$ cat src/rtl/gpio_irq_master.sv
// gpio_irq_master: after reset, writes two configuration registers into a gpio
//   peripheral. It then services the gpio level interrupt: it reads the vector
//   register, queues a nonzero vector in an event FIFO, and writes 0 back.
// Latency: irq seen at edge N -> read N..N+1, clear N+1..N+2, IDLE again at N+3.
// Backpressure: ev_ready low lets the FIFO fill. A nonzero vector that arrives
//   while the FIFO is full with no pop is dropped and sets sticky ovf. The gpio
//   is still cleared.
// Ports:
//   clk, rstn (async, active-high)  clock and reset
//   addr/we/wd (out), rd (in)       gpio simple register bus, outputs registered
//   irq (in)                        gpio interrupt, level
//   ev_valid/ev_ready/ev_data       event stream, FIFO head
//   init_done, busy, ovf            status
module gpio_irq_master #(
  parameter int          gpio_w     = 8,
  parameter int          FIFO_DEPTH = 4,
  parameter logic [31:0] CFG0_ADDR  = 32'h0C,
  parameter logic [31:0] CFG0_DATA  = 32'h03,
  parameter logic [31:0] CFG1_ADDR  = 32'h10,
  parameter logic [31:0] CFG1_DATA  = 32'h02,
  parameter logic [31:0] IRQV_ADDR  = 32'h14
) (
  input  logic              clk,
  input  logic              rstn,
  output logic [31:0]       addr,
  output logic              we,
  output logic [31:0]       wd,
  input  logic [31:0]       rd,
  input  logic              irq,
  output logic              ev_valid,
  input  logic              ev_ready,
  output logic [gpio_w-1:0] ev_data,
  output logic              init_done,
  output logic              busy,
  output logic              ovf
);

  localparam int AW = $clog2(FIFO_DEPTH);

  typedef enum logic [2:0] {
    S_START,
    S_INIT0,
    S_INIT1,
    S_IDLE,
    S_READ,
    S_CLEAR,
    S_HOLD
  } state_t;

  state_t state;

  // Event FIFO. Each pointer carries an extra wrap bit, so full and empty can
  // be told apart when the index bits are equal.
  logic [gpio_w-1:0] mem [FIFO_DEPTH];
  logic [AW:0]       wptr;
  logic [AW:0]       rptr;
  logic              empty;
  logic              full;
  logic              pop;
  logic              push;
  logic              drop;
  logic [gpio_w-1:0] vec;

  assign empty = (wptr == rptr);
  assign full  = (wptr[AW] != rptr[AW]) && (wptr[AW-1:0] == rptr[AW-1:0]);
  assign vec   = rd[gpio_w-1:0];

  assign ev_valid = !empty;
  assign ev_data  = empty ? '0 : mem[rptr[AW-1:0]];
  assign pop      = ev_valid && ev_ready;

  // A pop on the same edge frees the head slot, so a push into a full FIFO
  // is still accepted in that case.
  assign push = (state == S_READ) && (vec != '0) && (!full || pop);
  assign drop = (state == S_READ) && (vec != '0) && full && !pop;

  assign busy = (state != S_IDLE);

  always_ff @(posedge clk or posedge rstn) begin
    if (rstn) begin
      wptr <= '0;
      rptr <= '0;
      ovf  <= 1'b0;
    end else begin
      if (push) wptr <= wptr + {{AW{1'b0}}, 1'b1};
      if (pop)  rptr <= rptr + {{AW{1'b0}}, 1'b1};
      if (drop) ovf  <= 1'b1;
    end
  end

  // The storage needs no reset: ev_data is forced to 0 while the FIFO is empty.
  always_ff @(posedge clk) begin
    if (push) mem[wptr[AW-1:0]] <= vec;
  end

  // Sequencer. The bus outputs load on the edge that enters each state, so
  // they always describe the cycle the FSM is in.
  always_ff @(posedge clk or posedge rstn) begin
    if (rstn) begin
      state     <= S_START;
      addr      <= '0;
      we        <= 1'b0;
      wd        <= '0;
      init_done <= 1'b0;
    end else begin
      case (state)
        S_START: begin
          state <= S_INIT0;
          addr  <= CFG0_ADDR;
          wd    <= CFG0_DATA;
          we    <= 1'b1;
        end
        S_INIT0: begin
          state <= S_INIT1;
          addr  <= CFG1_ADDR;
          wd    <= CFG1_DATA;
          we    <= 1'b1;
        end
        S_INIT1: begin
          state     <= S_IDLE;
          addr      <= '0;
          wd        <= '0;
          we        <= 1'b0;
          init_done <= 1'b1;
        end
        S_IDLE: begin
          if (irq) begin
            state <= S_READ;
            addr  <= IRQV_ADDR;
            wd    <= '0;
            we    <= 1'b0;
          end
        end
        S_READ: begin
          // The vector is captured by the FIFO logic on this same edge.
          state <= S_CLEAR;
          addr  <= IRQV_ADDR;
          wd    <= '0;
          we    <= 1'b1;
        end
        S_CLEAR: begin
          state <= S_HOLD;
          addr  <= '0;
          wd    <= '0;
          we    <= 1'b0;
        end
        S_HOLD: begin
          // Guard cycle: this gives the cleared gpio time to drop irq.
          state <= S_IDLE;
        end
        default: begin
          state <= S_START;
          addr  <= '0;
          wd    <= '0;
          we    <= 1'b0;
        end
      endcase
    end
  end

endmodule
$ cat config.mk
export PLATFORM = ihp-sg13g2
export DESIGN_NAME = gpio_irq_master
export DESIGN_NICKNAME = d
export VERILOG_FILES = /design/src/rtl/gpio_irq_master.sv
export SDC_FILE = /design/constraint.sdc
export NUM_CORES = 1
export LEC_CHECK = 0
export ABC_AREA = 1
export BUFFER_PORTS_ARGS = -buffer_cell sg13g2_buf_4
export CAP_MARGIN = 20
export CORE_MARGIN = 22
export CORE_UTILIZATION = 47
export DETAILED_ROUTE_END_ITERATION = 6
export GPL_ROUTABILITY_DRIVEN = 0
export GPL_TIMING_DRIVEN = 0
export MAX_ROUTING_LAYER = Metal4
export PLACE_DENSITY_LB_ADDON = 0.15
export SYNTH_ARGS = -nofsm -noshare
export SYNTH_HDL_FRONTEND = slang
export SYNTH_SLANG_ARGS = --single-unit
$ cat constraint.sdc
create_clock -name clk -period 1.4 [get_ports clk]
set_input_delay 0.14 -clock clk [delete_from_list [all_inputs] [get_ports clk]]
set_output_delay 0.14 -clock clk [all_outputs]
set_load 0.02 [all_outputs]
$ cat ihp-sg13g2_excerpts/config.mk
# Excerpt of ihp-sg13g2/config.mk
# The design's config.mk overrides what is set with ?=.
export DONT_USE_CELLS += \
sg13g2_lgcp_1 \
sg13g2_sighold \
sg13g2_slgcp_1 \
sg13g2_dfrbp_2
export CORE_MARGIN ?= 17.5
export PLACE_DENSITY ?= 0.65
export MIN_ROUTING_LAYER    ?= Metal2
export MAX_ROUTING_LAYER    ?= Metal5
$ cat ihp-sg13g2_excerpts/tech.lef
# Excerpt of ihp-sg13g2/lef/sg13g2_tech.lef
LAYER Metal1
  TYPE ROUTING ;
  DIRECTION HORIZONTAL ;
  PITCH 0.42 ;
  WIDTH 0.16 ;
END Metal1
LAYER Metal2
  TYPE ROUTING ;
  DIRECTION VERTICAL ;
  PITCH 0.48 ;
  WIDTH 0.20 ;
END Metal2
LAYER Metal3
  TYPE ROUTING ;
  DIRECTION HORIZONTAL ;
  PITCH 0.42 ;
  WIDTH 0.20 ;
END Metal3
LAYER Metal4
  TYPE ROUTING ;
  DIRECTION VERTICAL ;
  PITCH 0.48 ;
  WIDTH 0.20 ;
END Metal4
LAYER Metal5
  TYPE ROUTING ;
  DIRECTION HORIZONTAL ;
  PITCH 0.42 ;
  WIDTH 0.20 ;
END Metal5
# Excerpt of ihp-sg13g2/lef/sg13g2_stdcell.lef
SITE CoreSite
  CLASS CORE ;
  SIZE 0.48 BY 3.78 ;
END CoreSite
$ cat ihp-sg13g2_excerpts/setRC.tcl
# Excerpt of ihp-sg13g2/setRC.tcl
# Resistance in kohm and capacitance in pF, per um of wire. Final timing uses extracted values instead.
set_layer_rc -layer Metal2 -resistance 2.53519E-03 -capacitance 1.69121E-04
set_layer_rc -layer Metal3 -resistance 1.54329E-03 -capacitance 1.82832E-04
set_layer_rc -layer Metal4 -resistance 6.31424E-04 -capacitance 1.66454E-04
set_layer_rc -layer Metal5 -resistance 6.84051E-04 -capacitance 8.57431E-05
set_wire_rc -signal -resistance 2.07259E-03 -capacitance 1.73072E-04
set_wire_rc -clock -resistance 2.48603E-03 -capacitance 1.44812E-04
$ cat ihp-sg13g2_excerpts/cells.lib
/* Parts of the Liberty data used for synthesis and timing (excerpt, values as in the source).
   Cells: for some kinds of gate, the type with the most total area after synthesis (run 1). Some
   cells of the worst setup path after layout (run 1) are included. Delay tables are given for some
   arcs of that path, cut to the rows and columns near its slews and loads. Of an arc's conditions,
   only those that set its delay on the path are kept. Further tables are examples, with their first
   few index points only. Everything else is left out. */
/* ihp-sg13g2/lib/sg13g2_stdcell_typ_1p20V_25C.lib */
library (sg13g2_stdcell_typ_1p20V_25C) {
  delay_model : table_lookup;
  capacitive_load_unit (1,pf);
  leakage_power_unit : "1pW";
  time_unit : "1ns";
  voltage_unit : "1V";
  nom_temperature : 25;
  nom_voltage : 1.2;
  operating_conditions (sg13g2_stdcell_typ_1p20V_25C) {
    process : 1;
    temperature : 25;
    voltage : 1.2;
  }
  lu_table_template (TIMING_DELAY_7x7ds1) {
    variable_1 : input_net_transition;
    variable_2 : total_output_net_capacitance;
  }
  power_lut_template (passive_POWER_7x1ds1) {
    variable_1 : input_transition_time;
  }
  cell (sg13g2_buf_1) {
    area : 7.2576;
    cell_leakage_power : 110.317;
    pin (X) {
      direction : "output";
      function : "A";
      timing () {
        related_pin : "A";
        timing_sense : positive_unate;
        timing_type : combinational;
        cell_rise (TIMING_DELAY_7x7ds1) {
          index_1 ("0.0186, 0.0966");
          index_2 ("0.0234, 0.039, 0.0648");
          values ( \
            "0.115315, 0.158891, 0.230819", \
            "0.149228, 0.192875, 0.26469" \
          );
        }
      }
    }
    pin (A) {
      direction : "input";
      capacitance : 0.00226339;
    }
  }
  cell (sg13g2_dfrbpq_1) {
    area : 48.9888;
    cell_leakage_power : 510.516;
    pin (Q) {
      direction : "output";
      function : "IQ";
      timing () {
        related_pin : "CLK";
        timing_sense : non_unate;
        timing_type : rising_edge;
        cell_rise (TIMING_DELAY_7x7ds1) {
          index_1 ("0.0186, 0.0966");
          index_2 ("0.0234, 0.039, 0.0648");
          values ( \
            "0.221556, 0.264872, 0.336742", \
            "0.259702, 0.303134, 0.374646" \
          );
        }
      }
    }
    pin (CLK) {
      direction : "input";
      capacitance : 0.00276968;
      internal_power () {
        rise_power (passive_POWER_7x1ds1) {
          index_1 ("0.0186, 0.0966");
          values ( \
            "0.0110468, 0.0106605" \
          );
        }
      }
    }
    pin (D) {
      direction : "input";
      capacitance : 0.00141962;
    }
    pin (RESET_B) {
      direction : "input";
      capacitance : 0.00508666;
    }
    ff (IQ,IQN) {
      clear : "RESET_B'";
      clocked_on : "CLK";
      next_state : "D";
    }
  }
  cell (sg13g2_nand2_1) {
    area : 7.2576;
    cell_leakage_power : 81.2456;
    pin (Y) {
      direction : "output";
      function : "!(A*B)";
      timing () {
        related_pin : "A";
        timing_sense : negative_unate;
        timing_type : combinational;
        cell_rise (TIMING_DELAY_7x7ds1) {
          index_1 ("0.0966, 0.174, 0.3294");
          index_2 ("0.001, 0.0234");
          values ( \
            "0.0437056, 0.129513", \
            "0.0541793, 0.163308", \
            "0.0673349, 0.215685" \
          );
        }
      }
    }
    pin (A) {
      direction : "input";
      capacitance : 0.00288593;
    }
    pin (B) {
      direction : "input";
      capacitance : 0.00297812;
    }
  }
  cell (sg13g2_nand4_1) {
    area : 10.8864;
    pin (Y) {
      direction : "output";
      function : "!(A*B*C*D)";
      timing () {
        related_pin : "A";
        timing_sense : negative_unate;
        timing_type : combinational;
        cell_fall (TIMING_DELAY_7x7ds1) {
          index_1 ("0.0966, 0.174, 0.3294");
          index_2 ("0.001, 0.0234, 0.039");
          values ( \
            "0.0832838, 0.269501, 0.392465", \
            "0.101703, 0.302745, 0.426483", \
            "0.128065, 0.362824, 0.492718" \
          );
        }
      }
    }
    pin (A) {
      direction : "input";
      capacitance : 0.00287103;
    }
    pin (B) {
      direction : "input";
      capacitance : 0.00301034;
    }
    pin (C) {
      direction : "input";
      capacitance : 0.00302907;
    }
    pin (D) {
      direction : "input";
      capacitance : 0.00299934;
    }
  }
  cell (sg13g2_nor2_1) {
    area : 7.2576;
    cell_leakage_power : 82.9235;
    pin (Y) {
      direction : "output";
      function : "!(A+B)";
    }
    pin (A) {
      direction : "input";
      capacitance : 0.00304068;
    }
    pin (B) {
      direction : "input";
      capacitance : 0.00291906;
    }
  }
  cell (sg13g2_nor2_2) {
    area : 10.8864;
    pin (Y) {
      direction : "output";
      function : "!(A+B)";
      timing () {
        related_pin : "A";
        timing_sense : negative_unate;
        timing_type : combinational;
        cell_fall (TIMING_DELAY_7x7ds1) {
          index_1 ("0.0186, 0.0966");
          index_2 ("0.001, 0.0234");
          values ( \
            "0.0236448, 0.0508169", \
            "0.0488899, 0.091966" \
          );
        }
      }
    }
    pin (A) {
      direction : "input";
      capacitance : 0.00580332;
    }
    pin (B) {
      direction : "input";
      capacitance : 0.00560432;
    }
  }
  cell (sg13g2_xor2_1) {
    area : 14.5152;
    pin (X) {
      direction : "output";
      function : "(A^B)";
      timing () {
        related_pin : "B";
        timing_sense : positive_unate;
        timing_type : combinational;
        when : "!A";
        cell_rise (TIMING_DELAY_7x7ds1) {
          index_1 ("0.0966, 0.174");
          index_2 ("0.001, 0.0234");
          values ( \
            "0.106176, 0.236836", \
            "0.127468, 0.258204" \
          );
        }
      }
    }
    pin (A) {
      direction : "input";
      capacitance : 0.00574527;
    }
    pin (B) {
      direction : "input";
      capacitance : 0.00513561;
    }
  }
}
The excerpt's cells in the synthesized netlist (run 1) --
Cells by type:
- dfrbpq_1 | count 48, area of all instances 2351.5 µm²
- nand2_1 | count 75, area of all instances 544.3 µm²
- buf_1 | count 62, area of all instances 450.0 µm²
- nand4_1 | count 32, area of all instances 348.4 µm²
- nor2_1 | count 33, area of all instances 239.5 µm²
- xor2_1 | count 3, area of all instances 43.5 µm²
- nor2_2 | count 2, area of all instances 21.8 µm²
- other types (19) | count 82, area of all instances 858.1 µm²
- all cells | count 337, area of all instances 4857.1 µm²

Slew, load and delay along the final worst setup path (run 1) --
With extracted wires. A load is pins plus wire; the timer also models wire resistance, so a delay can differ from the table's value at that load.
Start of the path: kind reg2reg, launch clock arrival 0.2408 ns
Arc by arc:
- dfrbpq_1 | arc CLK -> Q, transitions rise -> rise, input wire delay 0.0000 ns, input slew 0.0517 ns, output load 0.0305 pF, arc delay 0.2571 ns
- xor2_1 | arc B -> X, transitions rise -> rise, input wire delay 0.0006 ns, input slew 0.1293 ns, output load 0.0067 pF, arc delay 0.1484 ns
- nor2_2 | arc A -> Y, transitions rise -> fall, input wire delay 0.0000 ns, input slew 0.0828 ns, output load 0.0124 pF, arc delay 0.0649 ns
- nand2_2 | arc A -> Y, transitions fall -> rise, input wire delay 0.0000 ns, input slew 0.0412 ns, output load 0.0116 pF, arc delay 0.0428 ns
- buf_4 | arc A -> X, transitions rise -> rise, input wire delay 0.0002 ns, input slew 0.0398 ns, output load 0.0180 pF, arc delay 0.0960 ns
- buf_2 | arc A -> X, transitions rise -> rise, input wire delay 0.0002 ns, input slew 0.0350 ns, output load 0.0350 pF, arc delay 0.1161 ns
- buf_2 | arc A -> X, transitions rise -> rise, input wire delay 0.0002 ns, input slew 0.0803 ns, output load 0.0128 pF, arc delay 0.1038 ns
- buf_1 | arc A -> X, transitions rise -> rise, input wire delay 0.0001 ns, input slew 0.0386 ns, output load 0.0428 pF, arc delay 0.1779 ns
- nand4_1 | arc A -> Y, transitions rise -> fall, input wire delay 0.0007 ns, input slew 0.1793 ns, output load 0.0051 pF, arc delay 0.1396 ns
- nand2_1 | arc A -> Y, transitions fall -> rise, input wire delay 0.0000 ns, input slew 0.1136 ns, output load 0.0029 pF, arc delay 0.0539 ns
At the end point: data arrival time 1.4435 ns, required time 1.5168 ns, path slack 0.0733 ns

==> results of run 1 <==
==> cell families (layout without fill, tap and decap cells) <==
kind of cell,after synthesis,count (layout),share of synthesized area
simple gates,169,169,0.2910
compound gates,23,23,0.05340
other cells,2,91,0.002988
buf+inv,88,147,0.1476
flops,48,48,0.4841
xor+xnor,7,7,0.02092
==> tightest hold or removal path, stage by stage <==
cell     delay [ps]
buf_4            70
nand4_1          50
nand2_1          40
==> metrics by stage <==
step | TNS, ps | cell area, um2 | hold WS (ps) | utilization
2_1_floorplan | 0 | 5503 | 245.7 | -
3_3_place_gp | 0 | 5924 | 279.3 | 0.5952
3_5_place_dp | -365.3 | 6062 | 279.4 | 0.6090
4_1_cts | 0 | 6252 | 85.79 | 0.6281
5_1_grt | 0 | 6291 | 83.05 | 0.6320
6_report | 0 | 6291 | 94.49 | 0.6320
==> cell type report <==
type,instances,area [um2]
Timing Repair Buffer,50,627.8
Tie cell,91,660.4
Inverter,13,83.46
Clock buffer,9,130.6
Sequential cell,48,2355
Multi-Input combinational cell,199,1796
Fill cell,577,3663
Buffer,75,636.9
==> timing repair <==
item / CTS / global route
setup endpoints to repair: 33 / 37
setup buffers: 2 / 0
gates resized for setup: 8 / 13
==> registers in the layout, summed over array words and instances, names as in the netlist <==
register,cells
addr,2
init_done,1
mem,32
ovf,1
rptr,3
state,3
wd,2
we,1
wptr,3
==> synth_stat cells, drive strengths merged <==
cell | instances | area [um2]
a21o | 1 | 12.70
dfrbpq | 48 | 2351
nor2 | 35 | 261.3
a22oi | 2 | 21.70
nand2b | 4 | 36.29
xnor2 | 4 | 58.06
o21ai | 10 | 90.72
inv | 13 | 81.65
nand2 | 77 | 566.1
nor2b | 5 | 56.25
a221oi | 8 | 116.1
buf | 75 | 635.0
nand4 | 32 | 348.4
tiehi | 1 | 7.258
nand3 | 7 | 63.50
tielo | 1 | 7.258
a21oi | 2 | 18.14
xor2 | 3 | 43.55
nor3 | 9 | 81.65
==> worst max path at each step <==
stage	from	end	slack (ps)	depth (start not counted)
after floorplan	wptr[0]	ev_data[0]	380	6
after global placement	rptr[0]	ev_data[7]	110	5
after detailed placement	state[2]	mem[1][0]	-40	9
after CTS	wptr[1]	ev_data[7]	4	6
after global routing	rptr[0]	ev_data[2]	3	7
final	wptr[1]	mem[0][2]	70	9
==> power by group through the flow <==
stage	clock, uW	sequential, uW	combinational [uW]
final	537	2880	2240
after detailed placement	0	2900	2110
after global placement	0	2880	2000
after floorplan	0	2880	1280
after CTS	552	2870	2190
after global routing	587	2920	2450
==> per-layer routing <==
layer   track usage  vias to the layer above  share of wire
Metal5            -                        -              0
Metal4     0.001086                        0          0.035
Metal3       0.1110                       82           0.45
Metal2       0.1848                     1059           0.52
Metal1            -                     1301              -
==> results by group, run 1 <==
Critical path
  – Critical path class: flop to flop
  – CP top delay family: buffers and inverters
  – Crit Path Max Fanout: 8
  – WP data required: 1520 ps
  – CP bufs+invs: 4
  – Critical path's slowest cell: dfrbpq_1
  – Worst Setup End Kind: flop
  – Crit path largest cell delay: 260 ps
  – Reg-to-Reg End: mem[0][2]
  – Cells on worst reg2reg path: 9
  – Most common cell on crit path: buf_2
  – CP Cell Sequence: xor2_1 -> nor2_2 -> nand2_2 -> buf_4 -> buf_2 -> buf_2 -> buf_1 -> nand4_1 -> nand2_1
  – CP Data Arrival Time: 1440 ps
  – FF-to-FF Start: wptr[1]
  – Crit path launch type: flop
  – Reg-to-reg setup timing slack: 70 ps

Power and ir drop
  – Maximum VDD drop: 0.009504 V
  – Pint: 3851 uW
  – Power, Total: 5653 uW
  – Switching Fraction: 0.3188
  – Pwr dens: 898.7 mW/mm2
  – Comb power frac: 0.396
  – P_sw: 1802 uW
  – Sequential fraction of design power: 0.509
  – Leakage: 0.2504 uW
  – Proportion of power drawn by the clock network: 0.095

Global routing
  – Vias in the first global route: 2486
  – Gr ovfl total: 0
  – Initial antenna violation count: 0
  – Largest net degree at the start of global routing: 9
  – Global-route wire length before repair: 16.79 mm
  – Gr usage total: 0.1001

Floorplan
  – Initial core utilization: 0.4880
  – DIE AREA: 0.02122 mm2
  – Row cnt: 26
  – Core area: 0.009954 mm2
  – I/O pins: 113
  – Die boundary width: 145.7 um
  – Tapcell Cnt: 0
  – Chip height: 145.7 um

Place
  – Place WS: -40.87 ps
  – PortBufs: 29
  – Inst Count DP: 474
  – HPWL Detailed: 8.823 mm

Yosys
  – Distinct cells, synth: 26
  – Register area share after synthesis: 0.4841
  – Mean Syn Cell Area: 14.41 um2
  – Synthesized area: 0.004857 mm2
  – YS warnings: 1
  – Mapped Cells: 337
  – #FFs+latches synth: 48

Timing
  – Setup ws final: 73.30 ps
  – Setup Viol. Count Final: 0
  – Max-slew violations: 0
  – Clk_skew: 8.003 ps
  – Tightest Pin Transition: 279.3 ps
  – Period minus WS final: 1327 ps
  – Relative slew slack: 0.8886
  – Max-fanout violation count: 0
  – Final clock period utilization by the worst path: 0.9476
  – RSZ-0062 raised after global routing: no
  – Fin. Hold Viols: 0
  – Maximum clock rate: 753.8 MHz

Clocking
  – CTS tree: built
  – Skew-Pair Late Insertion Delay: 240 ps
  – Hold_buf cts: 0
  – Clock root cell: buf_4
  – H-Tree Depth: 3
  – Clock tree sinks: 48
  – Clk slew on worst S/H paths: 50 ps
  – Clock Path Buffers: 2
  – Total CTS buffers: 9

Drt
  – DRT antenna net count: 0
  – 1st-pass router iterations: 4
  – Metal3 Routed Length: 4.880 mm
  – Metal4 wire len: 386 um
  – DRC: 0
  – WL per Instance: 22.57 um
  – WL final: 10.95 mm
  – Wl on Metal2: 5.680 mm
  – Iteration-0 DRC Markers: 96
  – Via count: 2442
  – Vias per cell: 5.035

Final layout
  – Most common cell after layout, fill and taps aside: nand2_1
  – Area Overhead vs Synth: 29.51%
  – Layout cell share with drive strength beyond 1: 0.1629
  – Fin cells: 485
  – Most frequent cells in the layout: nand2_1 (74), buf_1 (71), tielo (59), buf_4 (46), dfrbpq_1 (46)
  – N_diodes: 0
  – Fin nets: 523

Min path
  – Worst min-delay path endpoint: mem[2][6]
  – Min-Delay Path Depth: 3
  – Hold_sp: rd[6]
  – Hold Crit Class: input port to flop

Run status
  – Status: completed

Flow run
  – Max cap viols: 0
Note: power is estimated with default switching activity, not from simulation.
==> run 2, diff against run 1 <==
--- a/config.mk
+++ b/config.mk
@@ -9,7 +9,7 @@
 export BUFFER_PORTS_ARGS = -buffer_cell sg13g2_buf_4
 export CAP_MARGIN = 20
 export CORE_MARGIN = 22
-export CORE_UTILIZATION = 47
+export CORE_UTILIZATION = 46
 export DETAILED_ROUTE_END_ITERATION = 6
 export GPL_ROUTABILITY_DRIVEN = 0
 export GPL_TIMING_DRIVEN = 0
==> constraint.sdc (replaced) <==
create_clock -name clk -period 1.2 [get_ports clk]
set_input_delay 0.12 -clock clk [delete_from_list [all_inputs] [get_ports clk]]
set_output_delay 0.12 -clock clk [all_outputs]
set_load 0.02 [all_outputs]
==> run 2 against run 1 <==
The run now ends with negative setup slack unresolved; sequential power increased by 17%; core utilization increased by 1.3 points; combinational power increased by 40%; sequential share of layout area decreased by 2.3 points; clock power increased by 15%; clock skew increased by 2.9 ps; via count increased by 3.2%; sequential cell count unchanged; non-clock buffer count increased by 20.
==> results by group, run 2 (same netlist as run 1, synthesis figures left out) <==
Drt
  – 1st-pass router iterations: 6
  – Metal4 wire len: 639 um
  – DRC: 0
  – Metal3 Routed Length: 4.928 mm
  – WL per Instance: 23.02 um
  – DRT antenna net count: 0
  – Iteration-0 DRC Markers: 167
  – Vias per cell: 4.990
  – Via count: 2520
  – Wl on Metal2: 6.055 mm
  – WL final: 11.62 mm

Critical path
  – Worst Setup End Kind: output pin
  – Reg-to-reg setup timing slack: 20 ps
  – Crit path launch type: flop
  – CP bufs+invs: 3
  – CP Cell Sequence: buf_8 -> buf_2 -> nor2_1 -> nor3_2 -> a221oi_1 -> nor2_1 -> buf_4
  – WP data required: 1080 ps
  – Crit path largest cell delay: 230 ps
  – Most common cell on crit path: nor2_1
  – CP Data Arrival Time: 1100 ps
  – Crit Path Max Fanout: 5
  – CP top delay family: buffers and inverters
  – Critical path's slowest cell: dfrbpq_2
  – Critical path class: flop to output pin

Floorplan
  – Initial core utilization: 0.4655
  – I/O pins: 113
  – Tapcell Cnt: 0
  – Core area: 0.01043 mm2
  – Row cnt: 27
  – DIE AREA: 0.02154 mm2
  – Chip height: 146.8 um
  – Die boundary width: 146.8 um

Timing
  – Tightest Pin Transition: 237.3 ps
  – Setup ws final: -16.62 ps
  – RSZ-0062 raised after global routing: yes
  – Max-fanout violation count: 0
  – Period minus WS final: 1217 ps
  – Relative slew slack: 0.9054
  – Clk_skew: 10.85 ps
  – Final clock period utilization by the worst path: 1.014
  – Max-slew violations: 0
  – Maximum clock rate: 821.9 MHz
  – Fin. Hold Viols: 0
  – Setup Viol. Count Final: 3

Clocking
  – CTS tree: built
  – H-Tree Depth: 3
  – Clk slew on worst S/H paths: 50 ps
  – Clock tree sinks: 48
  – Clock Path Buffers: 2
  – Total CTS buffers: 9
  – Clock root cell: buf_4
  – Hold_buf cts: 0
  – Skew-Pair Late Insertion Delay: 240 ps

Power and ir drop
  – Leakage: 0.2686 uW
  – Power, Total: 7131 uW
  – Maximum VDD drop: 0.009909 V
  – Pwr dens: 1060 mW/mm2

Final layout
  – N_diodes: 0
  – Fin nets: 543
  – Most frequent cells in the layout: buf_1 (84), nand2_1 (74), tielo (59), buf_4 (49), dfrbpq_1 (43)
  – Most common cell after layout, fill and taps aside: buf_1
  – Area Overhead vs Synth: 38.48%
  – Max FFs per register: 32
  – Layout cell share with drive strength beyond 1: 0.1901
  – Fillers: 554
  – Fin cells: 505

Place
  – Inst Count DP: 474
  – PortBufs: 29
  – Place WS: -247.8 ps
  – HPWL Detailed: 9.099 mm

Min path
  – Hold Crit Class: input port to flop

Global routing
  – Largest net degree at the start of global routing: 9
  – Initial antenna violation count: 0
  – Gr usage total: 0.1023
  – Vias in the first global route: 2526
  – Gr ovfl total: 0
  – Global-route wire length before repair: 17.27 mm

Run status
  – Status: finished, violations left
  – Failing checks: negative setup slack

Flow run
  – Max cap viols: 0
-- run 2: cell count changes in the layout (fill, tap and decap cells not counted), sizes merged --
cell	delta
buf	+20
-- run 2: area by class of cell --
class	count	area, um2	share of cell area
Clock buffer	9	130.6	0.01942
Multi-Input combinational cell	199	1836	0.2730
Timing Repair Buffer	70	974.3	0.1449
Sequential cell	48	2361	0.3510
Buffer	75	675.0	0.1004
Tie cell	91	660.4	0.09819
Inverter	13	88.91	0.01322
-- run 2: worst min-delay path: cells and delay by family --
kind          cells  cell delay [ps]
simple gates      2               90
buf+inv           1               70
-- run 2: worst paths after layout --
| kind | end | depth (start not counted) | startpoint |
|---|---|---|---|
| max | ev_data[0] | 7 | rptr[0] |
| min | mem[2][3] | 3 | rd[3] |
| max reg2reg | mem[3][7] | 10 | state[1] |
| min reg2reg | init_done | 1 | init_done |
| max in group asynchronous | addr[4] | 4 | rstn |
| min in group asynchronous | we | 2 | rstn |
-- run 2: what timing repair did --
item                                    CTS  global route
cloned                                    0             0
pin swaps                                 7            24
setup buffers                             7            15
endpoints found under the setup margin   44            39
resized for setup                        46            13
-- run 2: where the power goes --
| part | switching [uW] | internal [uW] |
|---|---|---|
| registers | 285 | 3100 |
| clock network | 342 | 276 |
| logic | 1630 | 1500 |
-- run 2: metrics by stage --
stage	setup TNS (ps)	hold slack, ps	util	instance area (um2)
global placement	-231.8	276.4	0.5677	5924
floorplan	0	225.7	-	5503
global route	-770.3	62.92	0.6446	6726
detailed placement	-7335	283.7	0.5809	6062
finish	-27.32	76.74	0.6446	6726
CTS	-3.463	68.65	0.6251	6523
-- run 2: per-layer routing --
layer,part of all wire,vias to the layer above,global-route usage
Metal1,-,1347,-
Metal2,0.52,1088,0.1980
Metal3,0.42,85,0.1065
Metal4,0.055,0,0.001084
Metal5,0,-,-
==> run 3, diff against run 2 <==
--- a/config.mk
+++ b/config.mk
@@ -8,6 +8,7 @@
 export ABC_AREA = 1
 export BUFFER_PORTS_ARGS = -buffer_cell sg13g2_buf_4
 export CAP_MARGIN = 20
+export CORE_ASPECT_RATIO = 0.9
 export CORE_MARGIN = 22
 export CORE_UTILIZATION = 46
 export DETAILED_ROUTE_END_ITERATION = 6
==> run 3 against run 2 <==
The flow still finishes with violations (negative setup slack); cell area is 3.3% higher; sequential share of layout area is 1.1 points lower; non-clock buffer count is 2 lower; die area hardly changed; clock power is 2% lower; core utilization is 3.6 points higher; setup slack better by 13 ps; sequential cell count stayed put; critical path type unchanged; critical endpoint is now ev_data[7]; largest cell class unchanged; largest power group unchanged.
==> results by group, run 3 (same netlist as run 1, synthesis figures left out) <==
Drt
  – 1st-pass router iterations: 4
  – Via count: 2524
  – Iteration-0 DRC Markers: 159
  – Vias per cell: 5.018
  – WL per Instance: 22.97 um
  – DRC: 0
  – DRT antenna net count: 0
  – WL final: 11.55 mm

Clocking
  – Clock root cell: buf_4
  – CTS tree: built
  – Clk slew on worst S/H paths: 40 ps
  – Skew-Pair Late Insertion Delay: 240 ps
  – Total CTS buffers: 9
  – Clock tree sinks: 48
  – Hold_buf cts: 0
  – Clock Path Buffers: 2
  – H-Tree Depth: 3

Timing
  – Relative slew slack: 0.9068
  – Max-slew violations: 0
  – RSZ-0062 raised after global routing: yes
  – Period minus WS final: 1204 ps
  – Maximum clock rate: 830.6 MHz
  – Final clock period utilization by the worst path: 1.003
  – Setup ws final: -4.012 ps
  – Tightest Pin Transition: 233.7 ps
  – Max-fanout violation count: 0
  – Setup Viol. Count Final: 5
  – Fin. Hold Viols: 0
  – Final TNS setup: -13.05 ps
  – Clk_skew: 4.717 ps

Critical path
  – WP data required: 1080 ps
  – Worst Setup End Kind: output pin
  – Crit Path Max Fanout: 8
  – Cells on worst reg2reg path: 11
  – Reg-to-Reg End: mem[1][5]
  – Crit path launch type: flop
  – FF-to-FF Start: rptr[0]
  – Critical path class: flop to output pin
  – Worst setup startpoint: rptr[1]
  – CP Data Arrival Time: 1080 ps
  – Reg-to-reg setup timing slack: -4 ps

Global routing
  – Gr usage total: 0.1003
  – Initial antenna violation count: 0
  – Vias in the first global route: 2516
  – Gr ovfl total: 0
  – Largest net degree at the start of global routing: 9
  – Global-route wire length before repair: 16.93 mm

Final layout
  – Area Overhead vs Synth: 43.00%
  – Fin nets: 541
  – Max FFs per register: 32
  – Fin cells: 503
  – Layout cell share with drive strength beyond 1: 0.2326
  – Most frequent cells in the layout: buf_1 (79), tielo (59), nand2_1 (58), buf_4 (45), dfrbpq_1 (43)
  – Most common cell after layout, fill and taps aside: buf_1
  – N_diodes: 0
  – Post-layout util: 0.6805

Min path
  – Hold_sp: rd[3]
  – Hold Crit Class: input port to flop
  – Min-Delay Path Depth: 3
  – Worst min-delay path endpoint: mem[3][3]

Place
  – HPWL Detailed: 8.861 mm
  – PortBufs: 29
  – Inst Count DP: 474

Power and ir drop
  – P_sw: 2284 uW
  – Switching Fraction: 0.3132
  – Maximum VDD drop: 0.008601 V
  – Sequential fraction of design power: 0.463
  – Proportion of power drawn by the clock network: 0.083
  – Pwr dens: 1050 mW/mm2
  – Pint: 5010 uW
  – Leakage: 0.2492 uW
  – Comb power frac: 0.454

Run status
  – Failing checks: negative setup slack
  – Status: finished, violations left

Floorplan
  – Tapcell Cnt: 0
  – Die boundary width: 152.3 um
  – Core area: 0.01021 mm2
  – DIE AREA: 0.02155 mm2
  – Chip height: 141.5 um
  – I/O pins: 113
  – Row cnt: 25
  – Initial core utilization: 0.4759

Flow run
  – Max cap viols: 0
==> run 3: cell types whose count changed in the layout (fill, tap and decap cells not counted), sizes merged <==
| cell | previous run | this run |
|---|---|---|
| buf | 154 | 152 |
==> run 3: per-layer routing <==
metal,GRT usage,wire [um],up-vias,part of all wire
Metal4,0.001090,329,0,0.028
Metal3,0.1153,5244,83,0.45
Metal5,-,0,-,0
Metal2,0.1792,5979,1095,0.52
Metal1,-,-,1346,-
==> run 3: power by group through the flow <==
stage | clock network [uW] | registers (uW) | logic (uW)
after floorplan | 0 | 3360 | 1500
after global placement | 0 | 3360 | 2330
after detailed placement | 0 | 3380 | 2470
after CTS | 625 | 3360 | 2960
after global routing | 673 | 3430 | 3570
final | 606 | 3380 | 3310
==> run 3: stage by stage <==
| step | cell area, um2 | total power (uW) | hold WS [ps] | setup WS, ps |
|---|---|---|---|---|
| 2_1_floorplan | 5503 | 4857 | 225.7 | 199.1 |
| 3_3_place_gp | 5924 | 5683 | 276.7 | -77.63 |
| 3_5_place_dp | 6062 | 5854 | 280.6 | -259.5 |
| 4_1_cts | 6545 | 6938 | 64.84 | -16.75 |
| 5_1_grt | 6946 | 7668 | 59.21 | -93.81 |
| 6_report | 6946 | 7295 | 75.61 | -4.012 |
==> run 3: layout make-up <==
cell class,count,area [um2]
Buffer,75,720.3
Clock buffer,9,130.6
Fill cell,509,3260
Inverter,13,88.91
Multi-Input combinational cell,199,1905
Sequential cell,48,2361
Tie cell,91,660.4
Timing Repair Buffer,68,1080
==> run 3: worst max-delay path by stage <==
| stage | depth (start not counted) | to | slack [ps] |
|---|---|---|---|
| 2_1_floorplan | 6 | ev_data[0] | 200 |
| 3_3_place_gp | 5 | ev_data[7] | -80 |
| 3_5_place_dp | 9 | mem[1][0] | -260 |
| 4_1_cts | 7 | ev_data[7] | -20 |
| 5_1_grt | 7 | ev_data[5] | -90 |
| 6_report | 7 | ev_data[7] | -4 |
==> run 3: critical path, stage by stage (launching register included) <==
cell and delay, ps:
dfrbpq_2 210, buf_8 80, buf_16 70, nor2b_2 80, buf_8 80, a221oi_1 160
nor2_1 80, buf_4 90
==> run 3: repair_timing <==
action / 4_1_cts / 5_1_grt
gates cloned: 0 / 0
setup buffers: 5 / 16
resized for setup: 52 / 42
pin swaps: 13 / 20
setup endpoints to repair: 44 / 42
hold endpoints to repair: 0 / 0
